**config.mk**
```make
export PLATFORM = ihp-sg13g2
export DESIGN_NAME = dus_hir_kernel
export DESIGN_NICKNAME = d
export VERILOG_FILES = /design/src/rtl/dus_hir_kernel.sv
export SDC_FILE = /design/constraint.sdc
export NUM_CORES = 1
export LEC_CHECK = 0
export BUFFER_PORTS_ARGS = -buffer_cell sg13g2_buf_2
export CORE_AREA = 18 18 89 92
export CTS_CLUSTER_DIAMETER = 40
export DETAILED_ROUTE_END_ITERATION = 10
export DIE_AREA = 0 0 107 110
export PLACE_DENSITY = 0.85
export SLEW_MARGIN = 20
export SYNTH_ARGS = -nofsm -noshare
export SYNTH_HDL_FRONTEND = slang
export SYNTH_SLANG_ARGS = --single-unit
```
**constraint.sdc**
```tcl
create_clock -name clk -period 2.08 [get_ports clk]
set_input_delay 0.208 -clock clk [delete_from_list [all_inputs] [get_ports clk]]
set_output_delay 0.208 -clock clk [all_outputs]
set_load 0.01 [all_outputs]
```
**src/rtl/dus_hir_kernel.sv**
```systemverilog
// dus_hir_kernel
//   Down-up-sample image kernel. A start pulse walks a ROWS x COLS image held
//   in an external read memory. Each output pixel (i,j) is written to an
//   external write memory as img[i & ~1][j & ~1]. Each 2x2 block therefore
//   repeats its top-left input pixel. Throughput is one pixel per clock.
//
// Ports
//   clk, rst           : single clock, synchronous active-high reset
//   t                  : start pulse, honoured only while idle
//   img_p0_addr_data   : read address (decimated pixel index)
//   img_p0_addr_en     : read address valid (same as img_p0_rd_en)
//   img_p0_rd_en       : read strobe
//   img_p0_rd_data     : read data, valid one cycle after the read strobe
//   dus_p0_addr_data   : write address (undecimated pixel index)
//   dus_p0_addr_en     : write address valid (same as dus_p0_wr_en)
//   dus_p0_wr_data     : write data (read data passed through, 0 when idle)
//   dus_p0_wr_en       : write strobe
module dus_hir_kernel #(
  parameter int ROWS   = 32,
  parameter int COLS   = 32,
  parameter int WIDTH  = 32,
  parameter int ADDR_W = 10
) (
  input  logic              clk,
  input  logic              rst,
  input  logic              t,
  output logic [ADDR_W-1:0] img_p0_addr_data,
  output logic              img_p0_addr_en,
  output logic              img_p0_rd_en,
  input  logic [WIDTH-1:0]  img_p0_rd_data,
  output logic [ADDR_W-1:0] dus_p0_addr_data,
  output logic              dus_p0_addr_en,
  output logic [WIDTH-1:0]  dus_p0_wr_data,
  output logic              dus_p0_wr_en
);

  typedef enum logic [1:0] {IDLE, RUN, DRAIN} state_t;

  localparam logic [ADDR_W-1:0] LAST_PIX = ADDR_W'(ROWS * COLS - 1);
  // Clearing bit 0 of the column and bit 0 of the row in the linear index
  // gives the top-left pixel of the enclosing 2x2 block.
  localparam logic [ADDR_W-1:0] DEC_MASK = ~(ADDR_W'(COLS) | ADDR_W'(1));

  function automatic logic [ADDR_W-1:0] decim_addr(input logic [ADDR_W-1:0] pix);
    return pix & DEC_MASK;
  endfunction

  state_t            state;
  logic [ADDR_W-1:0] pix_p0;
  logic [ADDR_W-1:0] rd_addr_p0;
  logic              vld_p0;
  logic [ADDR_W-1:0] wr_addr_p1;
  logic              vld_p1;

  always_ff @(posedge clk) begin
    if (rst) begin
      state      <= IDLE;
      pix_p0     <= '0;
      rd_addr_p0 <= '0;
      vld_p0     <= 1'b0;
      wr_addr_p1 <= '0;
      vld_p1     <= 1'b0;
    end else begin
      // p0 -> p1: the write address trails the read by one cycle, matching
      // the memory's one-cycle read latency.
      vld_p1     <= vld_p0;
      wr_addr_p1 <= vld_p0 ? pix_p0 : '0;

      // p0: read issue sequencer
      case (state)
        IDLE: begin
          if (t) begin
            state      <= RUN;
            vld_p0     <= 1'b1;
            pix_p0     <= '0;
            rd_addr_p0 <= '0;
          end
        end
        RUN: begin
          if (pix_p0 == LAST_PIX) begin
            state      <= DRAIN;
            vld_p0     <= 1'b0;
            pix_p0     <= '0;
            rd_addr_p0 <= '0;
          end else begin
            pix_p0     <= pix_p0 + ADDR_W'(1);
            rd_addr_p0 <= decim_addr(pix_p0 + ADDR_W'(1));
          end
        end
        DRAIN: begin
          state <= IDLE;
        end
        default: begin
          state <= IDLE;
        end
      endcase
    end
  end

  assign img_p0_addr_data = rd_addr_p0;
  assign img_p0_addr_en   = vld_p0;
  assign img_p0_rd_en     = vld_p0;

  // p1: write port; the memory's registered read data is forwarded unchanged
  // and forced to 0 outside write cycles.
  assign dus_p0_addr_data = wr_addr_p1;
  assign dus_p0_addr_en   = vld_p1;
  assign dus_p0_wr_en     = vld_p1;
  assign dus_p0_wr_data   = vld_p1 ? img_p0_rd_data : '0;

endmodule

```
**ihp-sg13g2_excerpts/config.mk**
```make
# Excerpt of ihp-sg13g2/config.mk
# The design's config.mk overrides what is set with ?=.
export DONT_USE_CELLS += \
sg13g2_lgcp_1 \
sg13g2_sighold \
sg13g2_slgcp_1 \
sg13g2_dfrbp_2
export IO_PLACER_V ?= Metal2
export IO_PLACER_H ?= Metal3
export CORE_MARGIN ?= 17.5
export PLACE_DENSITY ?= 0.65
export MIN_ROUTING_LAYER    ?= Metal2
export MAX_ROUTING_LAYER    ?= Metal5
```
**ihp-sg13g2_excerpts/tech.lef**
```lef
# Excerpt of ihp-sg13g2/lef/sg13g2_tech.lef
LAYER Metal1
  TYPE ROUTING ;
  DIRECTION HORIZONTAL ;
  PITCH 0.42 ;
  WIDTH 0.16 ;
END Metal1
LAYER Metal2
  TYPE ROUTING ;
  DIRECTION VERTICAL ;
  PITCH 0.48 ;
  WIDTH 0.20 ;
END Metal2
LAYER Metal3
  TYPE ROUTING ;
  DIRECTION HORIZONTAL ;
  PITCH 0.42 ;
  WIDTH 0.20 ;
END Metal3
LAYER Metal4
  TYPE ROUTING ;
  DIRECTION VERTICAL ;
  PITCH 0.48 ;
  WIDTH 0.20 ;
END Metal4
LAYER Metal5
  TYPE ROUTING ;
  DIRECTION HORIZONTAL ;
  PITCH 0.42 ;
  WIDTH 0.20 ;
END Metal5
# Excerpt of ihp-sg13g2/lef/sg13g2_stdcell.lef
SITE CoreSite
  CLASS CORE ;
  SIZE 0.48 BY 3.78 ;
END CoreSite
```
**ihp-sg13g2_excerpts/setRC.tcl**
```tcl
# Excerpt of ihp-sg13g2/setRC.tcl
# Resistance in kohm and capacitance in pF, per um of wire. Final timing uses extracted values instead.
set_layer_rc -layer Metal2 -resistance 2.53519E-03 -capacitance 1.69121E-04
set_layer_rc -layer Metal3 -resistance 1.54329E-03 -capacitance 1.82832E-04
set_layer_rc -layer Metal4 -resistance 6.31424E-04 -capacitance 1.66454E-04
set_layer_rc -layer Metal5 -resistance 6.84051E-04 -capacitance 8.57431E-05
set_wire_rc -signal -resistance 2.07259E-03 -capacitance 1.73072E-04
set_wire_rc -clock -resistance 2.48603E-03 -capacitance 1.44812E-04
```
**ihp-sg13g2_excerpts/cells.lib**
```liberty
/* Parts of the Liberty data used for synthesis and timing (excerpt, values as in the source). It
   holds, for a selection of cell families, the type with the most total area after synthesis of the
   first run. Some cells of the worst setup path after layout of the first run are included. Delay
   tables are given for some arcs of that path, cut to the rows and columns near its slews and
   loads. Further tables are examples, with their first few index points only. Everything else is
   left out. */
/* ihp-sg13g2/lib/sg13g2_stdcell_typ_1p20V_25C.lib */
library (sg13g2_stdcell_typ_1p20V_25C) {
  delay_model : table_lookup;
  capacitive_load_unit (1,pf);
  leakage_power_unit : "1pW";
  time_unit : "1ns";
  voltage_unit : "1V";
  input_threshold_pct_fall : 50;
  input_threshold_pct_rise : 50;
  nom_temperature : 25;
  nom_voltage : 1.2;
  output_threshold_pct_fall : 50;
  output_threshold_pct_rise : 50;
  slew_lower_threshold_pct_fall : 20;
  slew_lower_threshold_pct_rise : 20;
  slew_upper_threshold_pct_fall : 80;
  slew_upper_threshold_pct_rise : 80;
  operating_conditions (sg13g2_stdcell_typ_1p20V_25C) {
    process : 1;
    temperature : 25;
    voltage : 1.2;
  }
  power_lut_template (POWER_7x7ds1) {
    variable_1 : input_transition_time;
    variable_2 : total_output_net_capacitance;
  }
  lu_table_template (TIMING_DELAY_7x7ds1) {
    variable_1 : input_net_transition;
    variable_2 : total_output_net_capacitance;
  }
  power_lut_template (passive_POWER_7x1ds1) {
    variable_1 : input_transition_time;
  }
  cell (sg13g2_and2_1) {
    area : 9.072;
    cell_leakage_power : 137.61;
    pin (X) {
      direction : "output";
      function : "(A*B)";
      max_capacitance : 0.3;
      timing () {
        related_pin : "A";
        timing_sense : positive_unate;
        timing_type : combinational;
        cell_rise (TIMING_DELAY_7x7ds1) {
          index_1 ("0.0966, 0.174");
          index_2 ("0.001, 0.0234, 0.039");
          values ( \
            "0.0984872, 0.168245, 0.211872", \
            "0.119611, 0.190195, 0.234048" \
          );
        }
      }
      internal_power () {
        related_pin : "B";
        rise_power (POWER_7x7ds1) {
          index_1 ("0.0186, 0.0966, 0.174");
          index_2 ("0.001, 0.0234");
          values ( \
            "0.00794628, 0.00835555", \
            "0.00769558, 0.00806195", \
            "0.00764991, 0.00795531" \
          );
        }
      }
    }
    pin (A) {
      direction : "input";
      capacitance : 0.00254256;
      rise_capacitance : 0.00254437;
      fall_capacitance : 0.00254074;
    }
    pin (B) {
      direction : "input";
      capacitance : 0.00253612;
      rise_capacitance : 0.0025895;
      fall_capacitance : 0.00248274;
    }
  }
  cell (sg13g2_buf_1) {
    area : 7.2576;
    cell_leakage_power : 110.317;
    pin (X) {
      direction : "output";
      function : "A";
      max_capacitance : 0.3;
      timing () {
        related_pin : "A";
        timing_sense : positive_unate;
        timing_type : combinational;
        cell_rise (TIMING_DELAY_7x7ds1) {
          index_1 ("0.0186, 0.0966, 0.174");
          index_2 ("0.0234, 0.039, 0.0648");
          values ( \
            "0.115315, 0.158891, 0.230819", \
            "0.149228, 0.192875, 0.26469", \
            "0.170779, 0.214343, 0.286279" \
          );
        }
      }
    }
    pin (A) {
      direction : "input";
      capacitance : 0.00226339;
      rise_capacitance : 0.00229273;
      fall_capacitance : 0.00223405;
    }
  }
  cell (sg13g2_buf_2) {
    area : 9.072;
    pin (X) {
      direction : "output";
      function : "A";
      max_capacitance : 0.6;
      timing () {
        related_pin : "A";
        timing_sense : positive_unate;
        timing_type : combinational;
        cell_rise (TIMING_DELAY_7x7ds1) {
          index_1 ("0.0186, 0.0966, 0.174");
          index_2 ("0.001, 0.0468");
          values ( \
            "0.0560683, 0.126202", \
            "0.0935084, 0.164723", \
            "0.117733, 0.190429" \
          );
        }
      }
    }
    pin (A) {
      direction : "input";
      capacitance : 0.00261926;
      rise_capacitance : 0.002663;
      fall_capacitance : 0.00257552;
    }
  }
  cell (sg13g2_dfrbpq_1) {
    area : 48.9888;
    cell_leakage_power : 510.516;
    pin (Q) {
      direction : "output";
      function : "IQ";
      max_capacitance : 0.3;
      timing () {
        related_pin : "CLK";
        timing_sense : non_unate;
        timing_type : rising_edge;
        cell_rise (TIMING_DELAY_7x7ds1) {
          index_1 ("0.0186, 0.0966");
          index_2 ("0.001, 0.0234");
          values ( \
            "0.156312, 0.221556", \
            "0.193883, 0.259702" \
          );
        }
      }
    }
    pin (CLK) {
      direction : "input";
      capacitance : 0.00276968;
      rise_capacitance : 0.00296935;
      fall_capacitance : 0.00253673;
      internal_power () {
        rise_power (passive_POWER_7x1ds1) {
          index_1 ("0.0186, 0.0966");
          values ( \
            "0.0110468, 0.0106605" \
          );
        }
      }
    }
    pin (D) {
      direction : "input";
      capacitance : 0.00141962;
      rise_capacitance : 0.00140953;
      fall_capacitance : 0.00142972;
    }
    pin (RESET_B) {
      direction : "input";
      capacitance : 0.00508666;
      rise_capacitance : 0.00509659;
      fall_capacitance : 0.00507838;
    }
    ff (IQ,IQN) {
      clear : "RESET_B'";
      clocked_on : "CLK";
      next_state : "D";
    }
  }
  cell (sg13g2_nor2_1) {
    area : 7.2576;
    cell_leakage_power : 82.9235;
    pin (Y) {
      direction : "output";
      function : "!(A+B)";
      max_capacitance : 0.3;
    }
    pin (A) {
      direction : "input";
      capacitance : 0.00304068;
      rise_capacitance : 0.00301218;
      fall_capacitance : 0.00306918;
    }
    pin (B) {
      direction : "input";
      capacitance : 0.00291906;
      rise_capacitance : 0.00299277;
      fall_capacitance : 0.00284534;
    }
  }
}
```
# Word-level counts from Yosys, hierarchy flattened

Cells that the tools add are included.

Bits in registers: 34
Input port bits: 35
Output and inout bits: 56

$add $sub $neg: 1
Equality and inequality tests: 4
Mux-type cells: 12
Bitwise operators: 1
Reductions and logical operators: 6

Operators with widths:

| operator                                                        | number |
|---|---|
| 10-bit one-hot mux with 2 select lines                          | 2 |
| 32-bit two-way mux                                              | 1 |
| 10-bit two-way mux                                              | 3 |
| 10-bit by 1-bit adder with 10-bit output, second input constant | 1 |
| 10-bit == test, second input constant                           | 1 |
| 2-bit two-way mux                                               | 2 |
| 2-bit inequality test, second input constant                    | 2 |
| 2-bit one-hot mux with 2 select lines                           | 1 |
| 2-bit AND reduction                                             | 2 |
| 3-bit AND reduction                                             | 1 |
| 2-bit by 1-bit == test with 1-bit output, second input constant | 1 |
| 2-bit zero test                                                 | 1 |
| 1-bit two-way mux                                               | 2 |
| 1-bit one-hot mux with 2 select lines                           | 1 |
| 2-bit nonzero test                                              | 1 |
| 2-bit OR reduction                                              | 1 |
| 1-bit NOT                                                       | 1 |

# Logic depth before layout (Yosys ltp)

Gate-level depths: netlist of the first run.

Depth in word-level cells: 3
Gate-level depth with buffers: 6
Depth with buffers taken out: 4

# Least setup slack after synthesis of the first run

No wires, ideal clock.

Path type: register to register
Start point: register pix_p0[1]
End point: register pix_p0[8]
Data arrival time: 0.736 ns
Required time: 1.961 ns
Slack: 1.225 ns
Stages on the path, launching flop included: 5
Buffers on the path: 0
Clock period less this slack: 0.855 ns
Path through: dfrbpq_1 nand4_1 nor4_1 xnor2_1 nor2_1

Cells in the longest elaborated chain, start to end: 3
Elaborated cells between the ends (all ways): 4
Classes of those cells: 1 x add/sub; 1 x eq/ne; 2 x mux

Ends and longest elaborated chain:

| item                                                                       | RTL line | text |
|---|---|---|
| start, declared                                                            | 49       | `logic [ADDR_W-1:0] pix_p0;` |
| start signal, assigned                                                     | 86       | `pix_p0 <= pix_p0 + ADDR_W'(1);` |
| 10-bit by 1-bit adder with 10-bit output or 10-bit == test (tied branches) | 86, 80   |  |
| 10-bit two-way mux (*)                                                     | 80       | `if (pix_p0 == LAST_PIX) begin` |
| 10-bit one-hot mux with 2 select lines (*)                                 | 70       | `case (state)` |

Mark *: on every way between the ends. The rest lies on a longest branch, timed or not.
A chain may end at the register's enable or synchronous reset.

# Final worst setup path of the first run

Start point: register vld_p1 (netlist: dus_p0_addr_en)
End point: output dus_p0_wr_data[18]

Cells in the longest elaborated chain, start to end: 1

Ends and longest elaborated chain:

| item                   | RTL line | text |
|---|---|---|
| start, declared        | 53       | `logic vld_p1;` |
| start signal, assigned | 66       | `vld_p1 <= vld_p0;` |
| 32-bit two-way mux     | 109      | `assign dus_p0_wr_data = vld_p1 ? img_p0_rd_data : '0;` |
| end, declared          | 33       | `output logic [WIDTH-1:0] dus_p0_wr_data,` |

No other way between the ends.

# The excerpt's cells in the synthesized netlist of the first run

Cells by type:

| library cell                  | number | total area (um^2) |
|---|---|---|
| dfrbpq_1                      | 24     | 1175.7 |
| and2_1                        | 44     | 399.2 |
| buf_1                         | 17     | 123.4 |
| nor2_1                        | 14     | 101.6 |
| buf_2                         | 1      | 9.1 |
| types not in the excerpt (20) | 46     | 482.5 |
| all cells                     | 146    | 2291.5 |

# Worst setup path after layout of the first run, arc by arc

Extracted parasitics: loads include the wires, and delays are computed at the effective capacitance, not at the whole load.

Path type: register to output
Clock arrival at the launching flip-flop: 0.1864 ns

Arcs:

| library cell | arc      | edge in and out | input wire delay (ns) | slew at the input (ns) | load (pF) | arc delay (ns) |
|---|---|---|---|---|---|---|
| dfrbpq_1     | CLK -> Q | rise -> rise    | 0.0000                | 0.0413                 | 0.0096    | 0.1924 |
| buf_1        | A -> X   | rise -> rise    | 0.0000                | 0.0487                 | 0.0280    | 0.1411 |
| buf_1        | A -> X   | rise -> rise    | 0.0002                | 0.1201                 | 0.0293    | 0.1721 |
| buf_1        | A -> X   | rise -> rise    | 0.0002                | 0.1257                 | 0.0266    | 0.1661 |
| and2_1       | A -> X   | rise -> rise    | 0.0002                | 0.1147                 | 0.0063    | 0.1201 |
| buf_2        | A -> X   | rise -> rise    | 0.0001                | 0.0407                 | 0.0150    | 0.0881 |

Data arrival time: 1.0672 ns
Required time: 1.8720 ns
Slack: 0.8048 ns

==> key figures, run 1 <==
Status
  – Status: complete, no violations

Floorplanning
  – Row cnt: 19
  – Die area: 11800 um^2
  – Die extent in y: 110 um
  – Die extent in x: ~110 um
  – Num ports: between 90 and 100
  – Tap cells: 0
  – Total core area: slightly above 5000 um^2
  – Initial core utilization: 0.452

Clock network
  – Postcts setup bufs: 0
  – Root Driver: buf_4
  – Clk slew on worst S/H paths: 0.04 ns
  – CTS sink cnt: 24
  – CTS tree: built
  – Num CTS Buffers: 5
  – # resized after CTS: 0
  – Clock Latency Late Sink: 0.19 ns
  – Cts hold-fix bufs: 0
  – CTS Buffer Depth: 2
  – CTS H-Tree Depth: 2

Pwr
  – Power density over the cells: roughly 280 nW/um^2
  – Power share of the clock group: 0.196
  – Pint: around 0.77 mW
  – Switching share of power: 0.162
  – Pleak: between 100 and 150 nW
  – Combinational share of power: 0.113
  – Sw power: between 0.1 and 0.15 mW
  – Reg power frac: 0.692
  – Peak supply drop: ~3 mV

Finish
  – # diodes: 0
  – Most common cell after layout, fill and taps aside: buf_2
  – Most frequent cells in the layout: buf_2, and2_1, dfrbpq_1, tiehi, nor2_1
  – Area growth from synthesis to final layout: 41.4%
  – Share of cells above drive strength 1: 0.382
  – Final Net Count: about 290
  – Fin area: 3240 um^2

Placed design
  – Port Buffers: around 90
  – Area after DPL: around 3200 um^2
  – GP Congestion: around 0.48
  – DP HPWL: 4910 um

Yosys
  – Syn Area/Cell: ~16 um^2
  – Post-Syn Area: 2290 um^2
  – Synth unique cells: 25
  – Synth warn: 1
  – Synthesized instance count: 146
  – Post-synthesis register bit count: 24
  – Sequential share of the synthesized area: 0.513

STA
  – Clock skew: roughly 0.0066 ns
  – Worst slew margin: 0.917
  – Min cycle time layout: between 1 and 1.5 ns
  – Final Max Tran Viols: 0
  – Total negative slack: 0 ns
  – Hold Fails Final Rpt: 0
  – Final setup fails: 0
  – Fmax: between 700 and 800 MHz
  – RSZ-0062 raised after global routing: false
  – Final period utilization: 0.613
  – Pins over their fanout limit: 0
  – Worst-Margin Slew: between 0.2 and 0.25 ns

Worst setup path
  – CP Capture Type: output pin
  – Register-to-Register Path Depth: 4
  – CP Launch Type: flop
  – CP Class: flop to output pin
  – Crit path arrival time: approximately 1.1 ns
  – Worst Path Max Fanout: 8
  – Reg2Reg Capture Point: pix_p0[8]
  – CP Data Required Time: between 1.5 and 2 ns
  – R2r setup slk: roughly 1.1 ns
  – FF-to-FF Start: pix_p0[1]
  – Worst Setup SP: dus_p0_addr_en

Worst hold path
  – HP Class: input port to flop
  – Hold Crit Endpoint: pix_p0[1]
  – Worst hold stages: 2
  – Worst hold start: rst

GRT
  – Initial antenna violation count: 0
  – Global-route wire length before repair: roughly 8400 um
  – Largest net degree at the start of global routing: 9
  – All-Layer GR Usage: 0.0658
  – GRT Residual Overflow: 0
  – Vias in the first global route: 1212

Route
  – Drt via density: 4.66
  – Via count: between 1k and 1.5k
  – Drt wl/cell: around 23 um
  – Post-Route WL: 5730 um
  – Antenna-violating nets left: 0
  – Initial drt markers: 73
  – Residual DRC: 0
  – 1st-pass router iterations: 4

Run
  – Total of max-cap violations: 0
-- sequential cells by signal, indices dropped and copies added (netlist names) --
name,count
state,2
img_p0_addr_en,1
pix_p0,9
dus_p0_addr_en,1
img_p0_addr_data,1
dus_p0_addr_data,10
-- worst max-delay path by stage --
| stage | to | slack (ns) | depth (start not counted) |
|---|---|---|---|
| 2_1_floorplan | pix_p0[8] | 1.22 | 4 |
| 6_report | dus_p0_wr_data[18] | 0.80 | 5 |
| 3_5_place_dp | dus_p0_wr_data[18] | 1.02 | 5 |
| 3_3_place_gp | dus_p0_wr_data[10] | 1.08 | 5 |
| 4_1_cts | dus_p0_wr_data[18] | 0.81 | 5 |
| 5_1_grt | dus_p0_wr_data[18] | 0.69 | 5 |
-- final cells by class --
type | count | area (um^2)
multi-input cells | 97 | 933
inverters | 4 | 21.8
flip-flops and latches | 24 | 1180
tie cells | 26 | 189
repair buffers | 95 | 849
clock buffers | 5 | 72.6
fillers | 292 | 1830
-- through the flow --
step | instances | setup WS, ns | hold slack [ns] | utilization | power [mW]
floorplan | 170 | 1.22 | 0.264 | - | 0.693
global placement | 246 | 1.08 | 0.313 | 0.625 | 0.745
detailed placement | 246 | 1.02 | 0.313 | 0.625 | 0.748
CTS | 251 | 0.807 | 0.177 | 0.639 | 0.929
global route | 251 | 0.687 | 0.176 | 0.639 | 0.955
finish | 251 | 0.805 | 0.182 | 0.639 | 0.921
-- power by group through the flow --
stage                     clock network [mW]  logic, mW  registers (mW)
after floorplan                            0     0.0489           0.644
after global placement                     0      0.101           0.644
after detailed placement                   0      0.103           0.645
after CTS                              0.189      0.104           0.636
after global routing                   0.203      0.115           0.637
final                                  0.180      0.104           0.637
-- worst max-delay path, stage by stage (launching register included) --
cell      delay, ns
dfrbpq_1       0.19
buf_1          0.14
buf_1          0.17
buf_1          0.17
and2_1         0.12
buf_2          0.09
-- logic make-up (layout without fill, tap and decap cells) --
group           count (synthesis)  in the layout  synth area share
simple gates                   83             83             0.325
xor+xnor                        7              7            0.0443
compound gates                  6              6            0.0292
other cells                     2             26           0.00633
flops                          24             24             0.513
mux                             1              1           0.00792
buf+inv                        23            104            0.0736
-- metal layers --
metal | global-route usage | vias up | wire length [um] | share of wire
Metal3 | 0.108 | 10 | 2850 | 0.50
Metal2 | 0.159 | 504 | 2830 | 0.49
Metal1 | - | 655 | - | -
Metal5 | 0 | - | 0 | 0
Metal4 | 0 | 0 | 56 | 0.0098
-- synth_stat cells --
library cell / number / area [um^2]
a21o_1: 2 / 25.4
a22oi_1: 3 / 32.5
and2_1: 44 / 399
buf_1: 17 / 123
buf_2: 1 / 9.07
buf_4: 1 / 14.5
dfrbpq_1: 24 / 1180
inv_1: 4 / 21.8
mux2_1: 1 / 18.1
nand2_1: 3 / 21.8
nand2_2: 1 / 10.9
nand2b_1: 3 / 27.2
nand3_1: 2 / 18.1
nand4_1: 2 / 21.8
nor2_1: 14 / 102
nor2_2: 1 / 10.9
nor2b_1: 3 / 27.2
nor3_1: 3 / 27.2
nor3_2: 1 / 16.3
nor4_1: 5 / 54.4
o21ai_1: 1 / 9.07
or2_1: 1 / 9.07
tiehi: 1 / 7.26
tielo: 1 / 7.26
xnor2_1: 7 / 102
(Power assumes the default switching activity.)
==> run 2: changes to the inputs <==
CORE_AREA = 18 18 92 95   (was 18 18 89 92)
DIE_AREA = 0 0 110 113   (was 0 0 107 110)
PLACE_DENSITY = 0.79   (was 0.85)
clock period = 1.2 ns   (was 2.08 ns; I/O delays follow)
==> key figures, run 2 (same netlist as run 1, synthesis figures left out) <==
Status
  – Status: complete, no violations (unchanged)

GRT
  – Global-route wire length before repair: 8460 um (was 8430 um)
  – Initial antenna violation count: 0 (unchanged)
  – Vias in the first global route: 1153 (was 1212)
  – GRT Residual Overflow: 0 (unchanged)
  – Largest net degree at the start of global routing: 9 (unchanged)
  – All-Layer GR Usage: 0.0653 (was 0.0658)

Worst hold path
  – HP Class: input port to flop (unchanged)
  – Worst hold stages: 2 (unchanged)

Run
  – Total of max-cap violations: 0 (unchanged)

Pwr
  – Pleak: 156 nW (was 130 nW)
  – Sw power: 0.260 mW (was 0.149 mW)
  – Pint: 1.34 mW (was 0.772 mW)
  – Reg power frac: 0.691 (was 0.692)
  – Power share of the clock group: 0.196 (about the same)
  – Combinational share of power: 0.113 (about the same)
  – Switching share of power: 0.163 (was 0.162)
  – Power density over the cells: 491 nW/um^2 (was 284 nW/um^2)
  – Peak supply drop: 6.56 mV (was 3.03 mV)

STA
  – Final period utilization: 0.894
  – Worst slew margin: 0.920 (was 0.917)
  – Clock skew: 0.00329 ns (was 0.00663 ns)
  – Hold Fails Final Rpt: 0 (unchanged)
  – Final setup fails: 0 (unchanged)
  – Fmax: 932 MHz
  – Min cycle time layout: 1.07 ns
  – Total negative slack: 0 ns (unchanged)
  – Final Max Tran Viols: 0 (unchanged)
  – RSZ-0062 raised after global routing: false (unchanged)
  – Worst-Margin Slew: 0.202 ns (was 0.208 ns)
  – Pins over their fanout limit: 0 (unchanged)

Route
  – Via count: 1178 (was 1169)
  – Post-Route WL: 5650 um (was 5730 um)
  – Initial drt markers: 61 (was 73)
  – Drt via density: 4.66 (about the same)
  – Residual DRC: 0 (unchanged)
  – 1st-pass router iterations: 4 (unchanged)
  – Drt wl/cell: 22.3 um (was 22.8 um)
  – Antenna-violating nets left: 0 (unchanged)

Placed design
  – DP HPWL: 4910 um (about the same)
  – Area after DPL: 3180 um^2 (was 3170 um^2)
  – Placed Instances: 248 (was 246)
  – GP Congestion: 0.618 (was 0.475)
  – Port Buffers: 88 (unchanged)

Clock network
  – Num CTS Buffers: 5 (unchanged)
  – Root Driver: buf_4 (unchanged)
  – Cts hold-fix bufs: 0 (unchanged)
  – CTS Buffer Depth: 2 (unchanged)
  – # resized after CTS: 0 (unchanged)
  – CTS H-Tree Depth: 2 (unchanged)
  – Postcts setup bufs: 0 (unchanged)
  – Clock Latency Late Sink: 0.19 ns (about the same)
  – Clk slew on worst S/H paths: 0.04 ns (about the same)
  – CTS tree: built (unchanged)
  – CTS sink cnt: 24 (unchanged)

Finish
  – Storage cell area: 1180 um^2 (unchanged)
  – Largest register FFs: 10 (unchanged)
  – Fin area: 3260 um^2 (was 3240 um^2)
  – Layout fillers: 331 (was 292)
  – Area growth from synthesis to final layout: 42.0% (was 41.4%)
  – Final non-filler cell total: 253 (was 251)
  – Area of the multi-input gates: 933 um^2 (unchanged)
  – Share of cells above drive strength 1: 0.379 (was 0.382)
  – Most common cell after layout, fill and taps aside: buf_2 (unchanged)
  – Most frequent cells in the layout: buf_2, and2_1, dfrbpq_1, tiehi, nor2_1 (unchanged)
  – Final Net Count: 290 (was 288)
  – # diodes: 0 (unchanged)

Worst setup path
  – R2r setup slk: 0.20 ns (was 1.06 ns)
  – CP Launch Type: flop (unchanged)
  – CP Capture Type: output pin (unchanged)
  – Register-to-Register Path Depth: 4 (unchanged)
  – CP Data Required Time: 1.08 ns (was 1.87 ns)
  – CP Class: flop to output pin (unchanged)
  – Worst Path Max Fanout: 8 (unchanged)
  – Crit path arrival time: 0.95 ns (was 1.07 ns)

Floorplanning
  – Tap cells: 0 (unchanged)
  – Die extent in x: 110 um (was 107 um)
  – Die area: 12400 um^2 (was 11800 um^2)
  – Die extent in y: 113 um (was 110 um)
  – Initial core utilization: 0.413 (was 0.452)
  – Row cnt: 20 (was 19)
  – Total core area: 5550 um^2 (was 5070 um^2)
  – Num ports: 91 (unchanged)
-- run 2: cell types whose count changed in the layout (fill, tap and decap cells not counted), sizes merged --
cell | before | now
buf | 100 | 102
-- run 2: final timing paths --
kind,start,endpoint
setup / recovery,dus_p0_addr_en,dus_p0_wr_data[7]
setup reg to reg,pix_p0[1],pix_p0[7]
hold reg to reg,pix_p0[8],dus_p0_addr_data[8]
hold / removal,rst,pix_p0[0]
-- run 2: layout make-up --
| type | instances | share of cell area |
|---|---|---|
| flip-flops and latches | 24 | 0.361 |
| multi-input cells | 97 | 0.287 |
| repair buffers | 97 | 0.265 |
| tie cells | 26 | 0.0580 |
| inverters | 4 | 0.00669 |
| clock buffers | 5 | 0.0223 |
-- run 2: metal layers --
metal | GRT usage | share of wire | routed length (um)
Metal2 | 0.151 | 0.43 | 2450
Metal3 | 0.115 | 0.56 | 3150
Metal4 | 0 | 0.010 | 57
Metal5 | 0 | 0 | 0
-- run 2: stage by stage --
| stage | hold slack (ns) | utilization | setup WS [ns] | total power [mW] |
|---|---|---|---|---|
| final | 0.0802 | 0.586 | 0.128 | 1.60 |
| after global routing | 0.0785 | 0.586 | 0.0252 | 1.66 |
| after CTS | 0.0738 | 0.586 | 0.109 | 1.61 |
| after detailed placement | 0.283 | 0.573 | 0.225 | 1.30 |
| after global placement | 0.279 | 0.573 | 0.273 | 1.30 |
| after floorplan | 0.176 | - | 0.345 | 1.20 |
-- run 2: worst max-delay path, cell delays in order (launching register included) --
cell	delay (ns)
dfrbpq_1	0.23
buf_1	0.16
buf_1	0.17
and2_1	0.12
buf_2	0.09
-- run 2: power groups by stage --
stage,Sequential (mW),Combinational [mW],Clock (mW)
after floorplan,1.12,0.0848,0
after global placement,1.12,0.177,0
after detailed placement,1.12,0.180,0
after CTS,1.10,0.180,0.326
after global routing,1.10,0.198,0.354
final,1.10,0.181,0.314
==> run 3: changes to the inputs <==
CORE_AREA = 18 18 84 103   (was 18 18 92 95)
DIE_AREA = 0 0 102 121   (was 0 0 110 113)
==> key figures, run 3 (same netlist as run 1, synthesis figures left out) <==
Worst setup path
  – Delay-heaviest family, CP: simple AND/OR/NAND/NOR gates (was buffers and inverters)
  – CP bufs+invs: 0 (was 3)
  – CP Class: flop to flop (was flop to output pin)
  – CP Capture Type: flop (was output pin)
  – Worst Path Max Fanout: 8 (unchanged)
  – Worst path cell trace: nand3_1 -> nor4_1 -> xnor2_1 -> nor2_1 (was buf_1 -> buf_1 -> and2_1 -> buf_2)
  – CP Launch Type: flop (unchanged)
  – CP max-delay cell: dfrbpq_1 (unchanged)
  – Crit path arrival time: 1.05 ns (was 0.95 ns)
  – CP max stage delay: 0.27 ns (was 0.23 ns)
  – CP Data Required Time: 1.27 ns (was 1.08 ns)

GRT
  – All-Layer GR Usage: 0.0670 (was 0.0653)
  – GRT Residual Overflow: 0 (unchanged)
  – Global-route wire length before repair: 8700 um (was 8460 um)
  – Metal2 global-route usage: 0.153 (was 0.151)
  – Initial antenna violation count: 0 (unchanged)
  – GR peak layer: Metal2 (unchanged)
  – Metal4 global-route usage: 0 (unchanged)
  – Largest net degree at the start of global routing: 9 (unchanged)
  – Vias in the first global route: 1198 (was 1153)
  – Metal3 Use GR: 0.120 (was 0.115)

STA
  – Final period utilization: 0.815 (was 0.894)
  – Final Max Tran Viols: 0 (unchanged)
  – Hold Slack: 0.0878 ns (was 0.0802 ns)
  – Hold Fails Final Rpt: 0 (unchanged)
  – Final setup fails: 0 (unchanged)
  – RSZ-0062 raised after global routing: false (unchanged)
  – Total negative slack: 0 ns (unchanged)
  – Pins over their fanout limit: 0 (unchanged)
  – Min cycle time layout: 0.978 ns (was 1.07 ns)
  – Clock skew: 0.00221 ns (was 0.00329 ns)
  – Worst-Margin Slew: 0.258 ns (was 0.202 ns)
  – Fmax: 1020 MHz (was 932 MHz)
  – Worst slew margin: 0.897 (was 0.920)

Route
  – Antenna-violating nets left: 0 (unchanged)
  – Via count: 1169 (was 1178)
  – Initial drt markers: 57 (was 61)
  – Drt via density: 4.66 (about the same)
  – Post-Route WL: 5730 um (was 5650 um)
  – 1st-pass router iterations: 4 (unchanged)
  – Residual DRC: 0 (unchanged)
  – Drt wl/cell: 22.8 um (was 22.3 um)

Floorplanning
  – Total core area: 5470 um^2 (was 5550 um^2)
  – Tap cells: 0 (unchanged)
  – Die extent in x: 102 um (was 110 um)
  – Die area: 12300 um^2 (was 12400 um^2)
  – Num ports: 91 (unchanged)
  – Die extent in y: 121 um (was 113 um)
  – Initial core utilization: 0.419 (was 0.413)
  – Row cnt: 22 (was 20)

Finish
  – Share of cells above drive strength 1: 0.382 (was 0.379)
  – Most frequent cells in the layout: buf_2, and2_1, dfrbpq_1, tiehi, nor2_1 (unchanged)
  – Most common cell after layout, fill and taps aside: buf_2 (unchanged)
  – Area of the multi-input gates: 933 um^2 (unchanged)
  – Final core occ: 0.593 (was 0.586)
  – Storage cell area: 1180 um^2 (unchanged)
  – Area growth from synthesis to final layout: 41.4% (was 42.0%)
  – # diodes: 0 (unchanged)
  – Fin area: 3240 um^2 (was 3260 um^2)
  – Largest register FFs: 10 (unchanged)
  – Final Net Count: 288 (was 290)
  – Layout fillers: 315 (was 331)

Clock network
  – CTS H-Tree Depth: 2 (unchanged)
  – CTS sink cnt: 24 (unchanged)
  – Root Driver: buf_4 (unchanged)
  – Postcts setup bufs: 0 (unchanged)
  – CTS Buffer Depth: 2 (unchanged)
  – Clk slew on worst S/H paths: 0.04 ns (about the same)
  – CTS tree: built (unchanged)
  – Num CTS Buffers: 5 (unchanged)
  – Cts hold-fix bufs: 0 (unchanged)
  – Clock Latency Late Sink: 0.19 ns (about the same)
  – # resized after CTS: 0 (unchanged)

Run
  – Total of max-cap violations: 0 (unchanged)

Placed design
  – Port Buffers: 88 (unchanged)
  – Area after DPL: 3170 um^2 (was 3180 um^2)
  – DP HPWL: 4990 um (was 4910 um)
  – GP Congestion: 0.616 (was 0.618)

Pwr
  – Peak supply drop: 2.57 mV (was 6.56 mV)
  – Power density over the cells: 492 nW/um^2 (was 491 nW/um^2)
  – Pleak: 154 nW (was 156 nW)

Worst hold path
  – HP Class: input port to flop (unchanged)

Status
  – Status: complete, no violations (unchanged)
[run 3: changes by cell type in the layout (fill, tap and decap cells not counted)]
| cell | delta |
|---|---|
| buf_1 | -2 |
[run 3: metrics by stage]
step | worst slack [ns] | instances | power, mW
floorplan | 0.345 | 170 | 1.20
global route | 0.125 | 251 | 1.66
CTS | 0.218 | 251 | 1.61
global placement | 0.271 | 246 | 1.29
detailed placement | 0.229 | 246 | 1.29
finish | 0.222 | 251 | 1.59
[run 3: area by class of cell]
type | count | area share
clock buffer | 5 | 0.0224
inverter | 4 | 0.00672
multi-input combinational | 97 | 0.288
sequential | 24 | 0.363
tie | 26 | 0.0582
timing repair buffer | 95 | 0.262
[run 3: worst paths after layout]
check / startpoint / end / slack, ns / depth (start not counted)
worst min register to register: pix_p0[8] / dus_p0_addr_data[8] / 0.33 / 1
worst max-delay path: pix_p0[0] / pix_p0[4] / 0.22 / 4
worst max register to register: pix_p0[0] / pix_p0[4] / 0.22 / 4
worst min-delay path: rst / pix_p0[1] / 0.09 / 2
[run 3: layer usage]
metal / wire length [um] / vias up
Metal2: 2580 / 505
Metal1: - / 654
Metal3: 3120 / 10
Metal5: 0 / -
Metal4: 33 / 0
[run 3: where the power goes]
part	total, mW	internal (mW)	switching, mW
Combinational	0.178	0.0904	0.0873
Clock	0.311	0.153	0.157
Sequential	1.11	1.09	0.0116
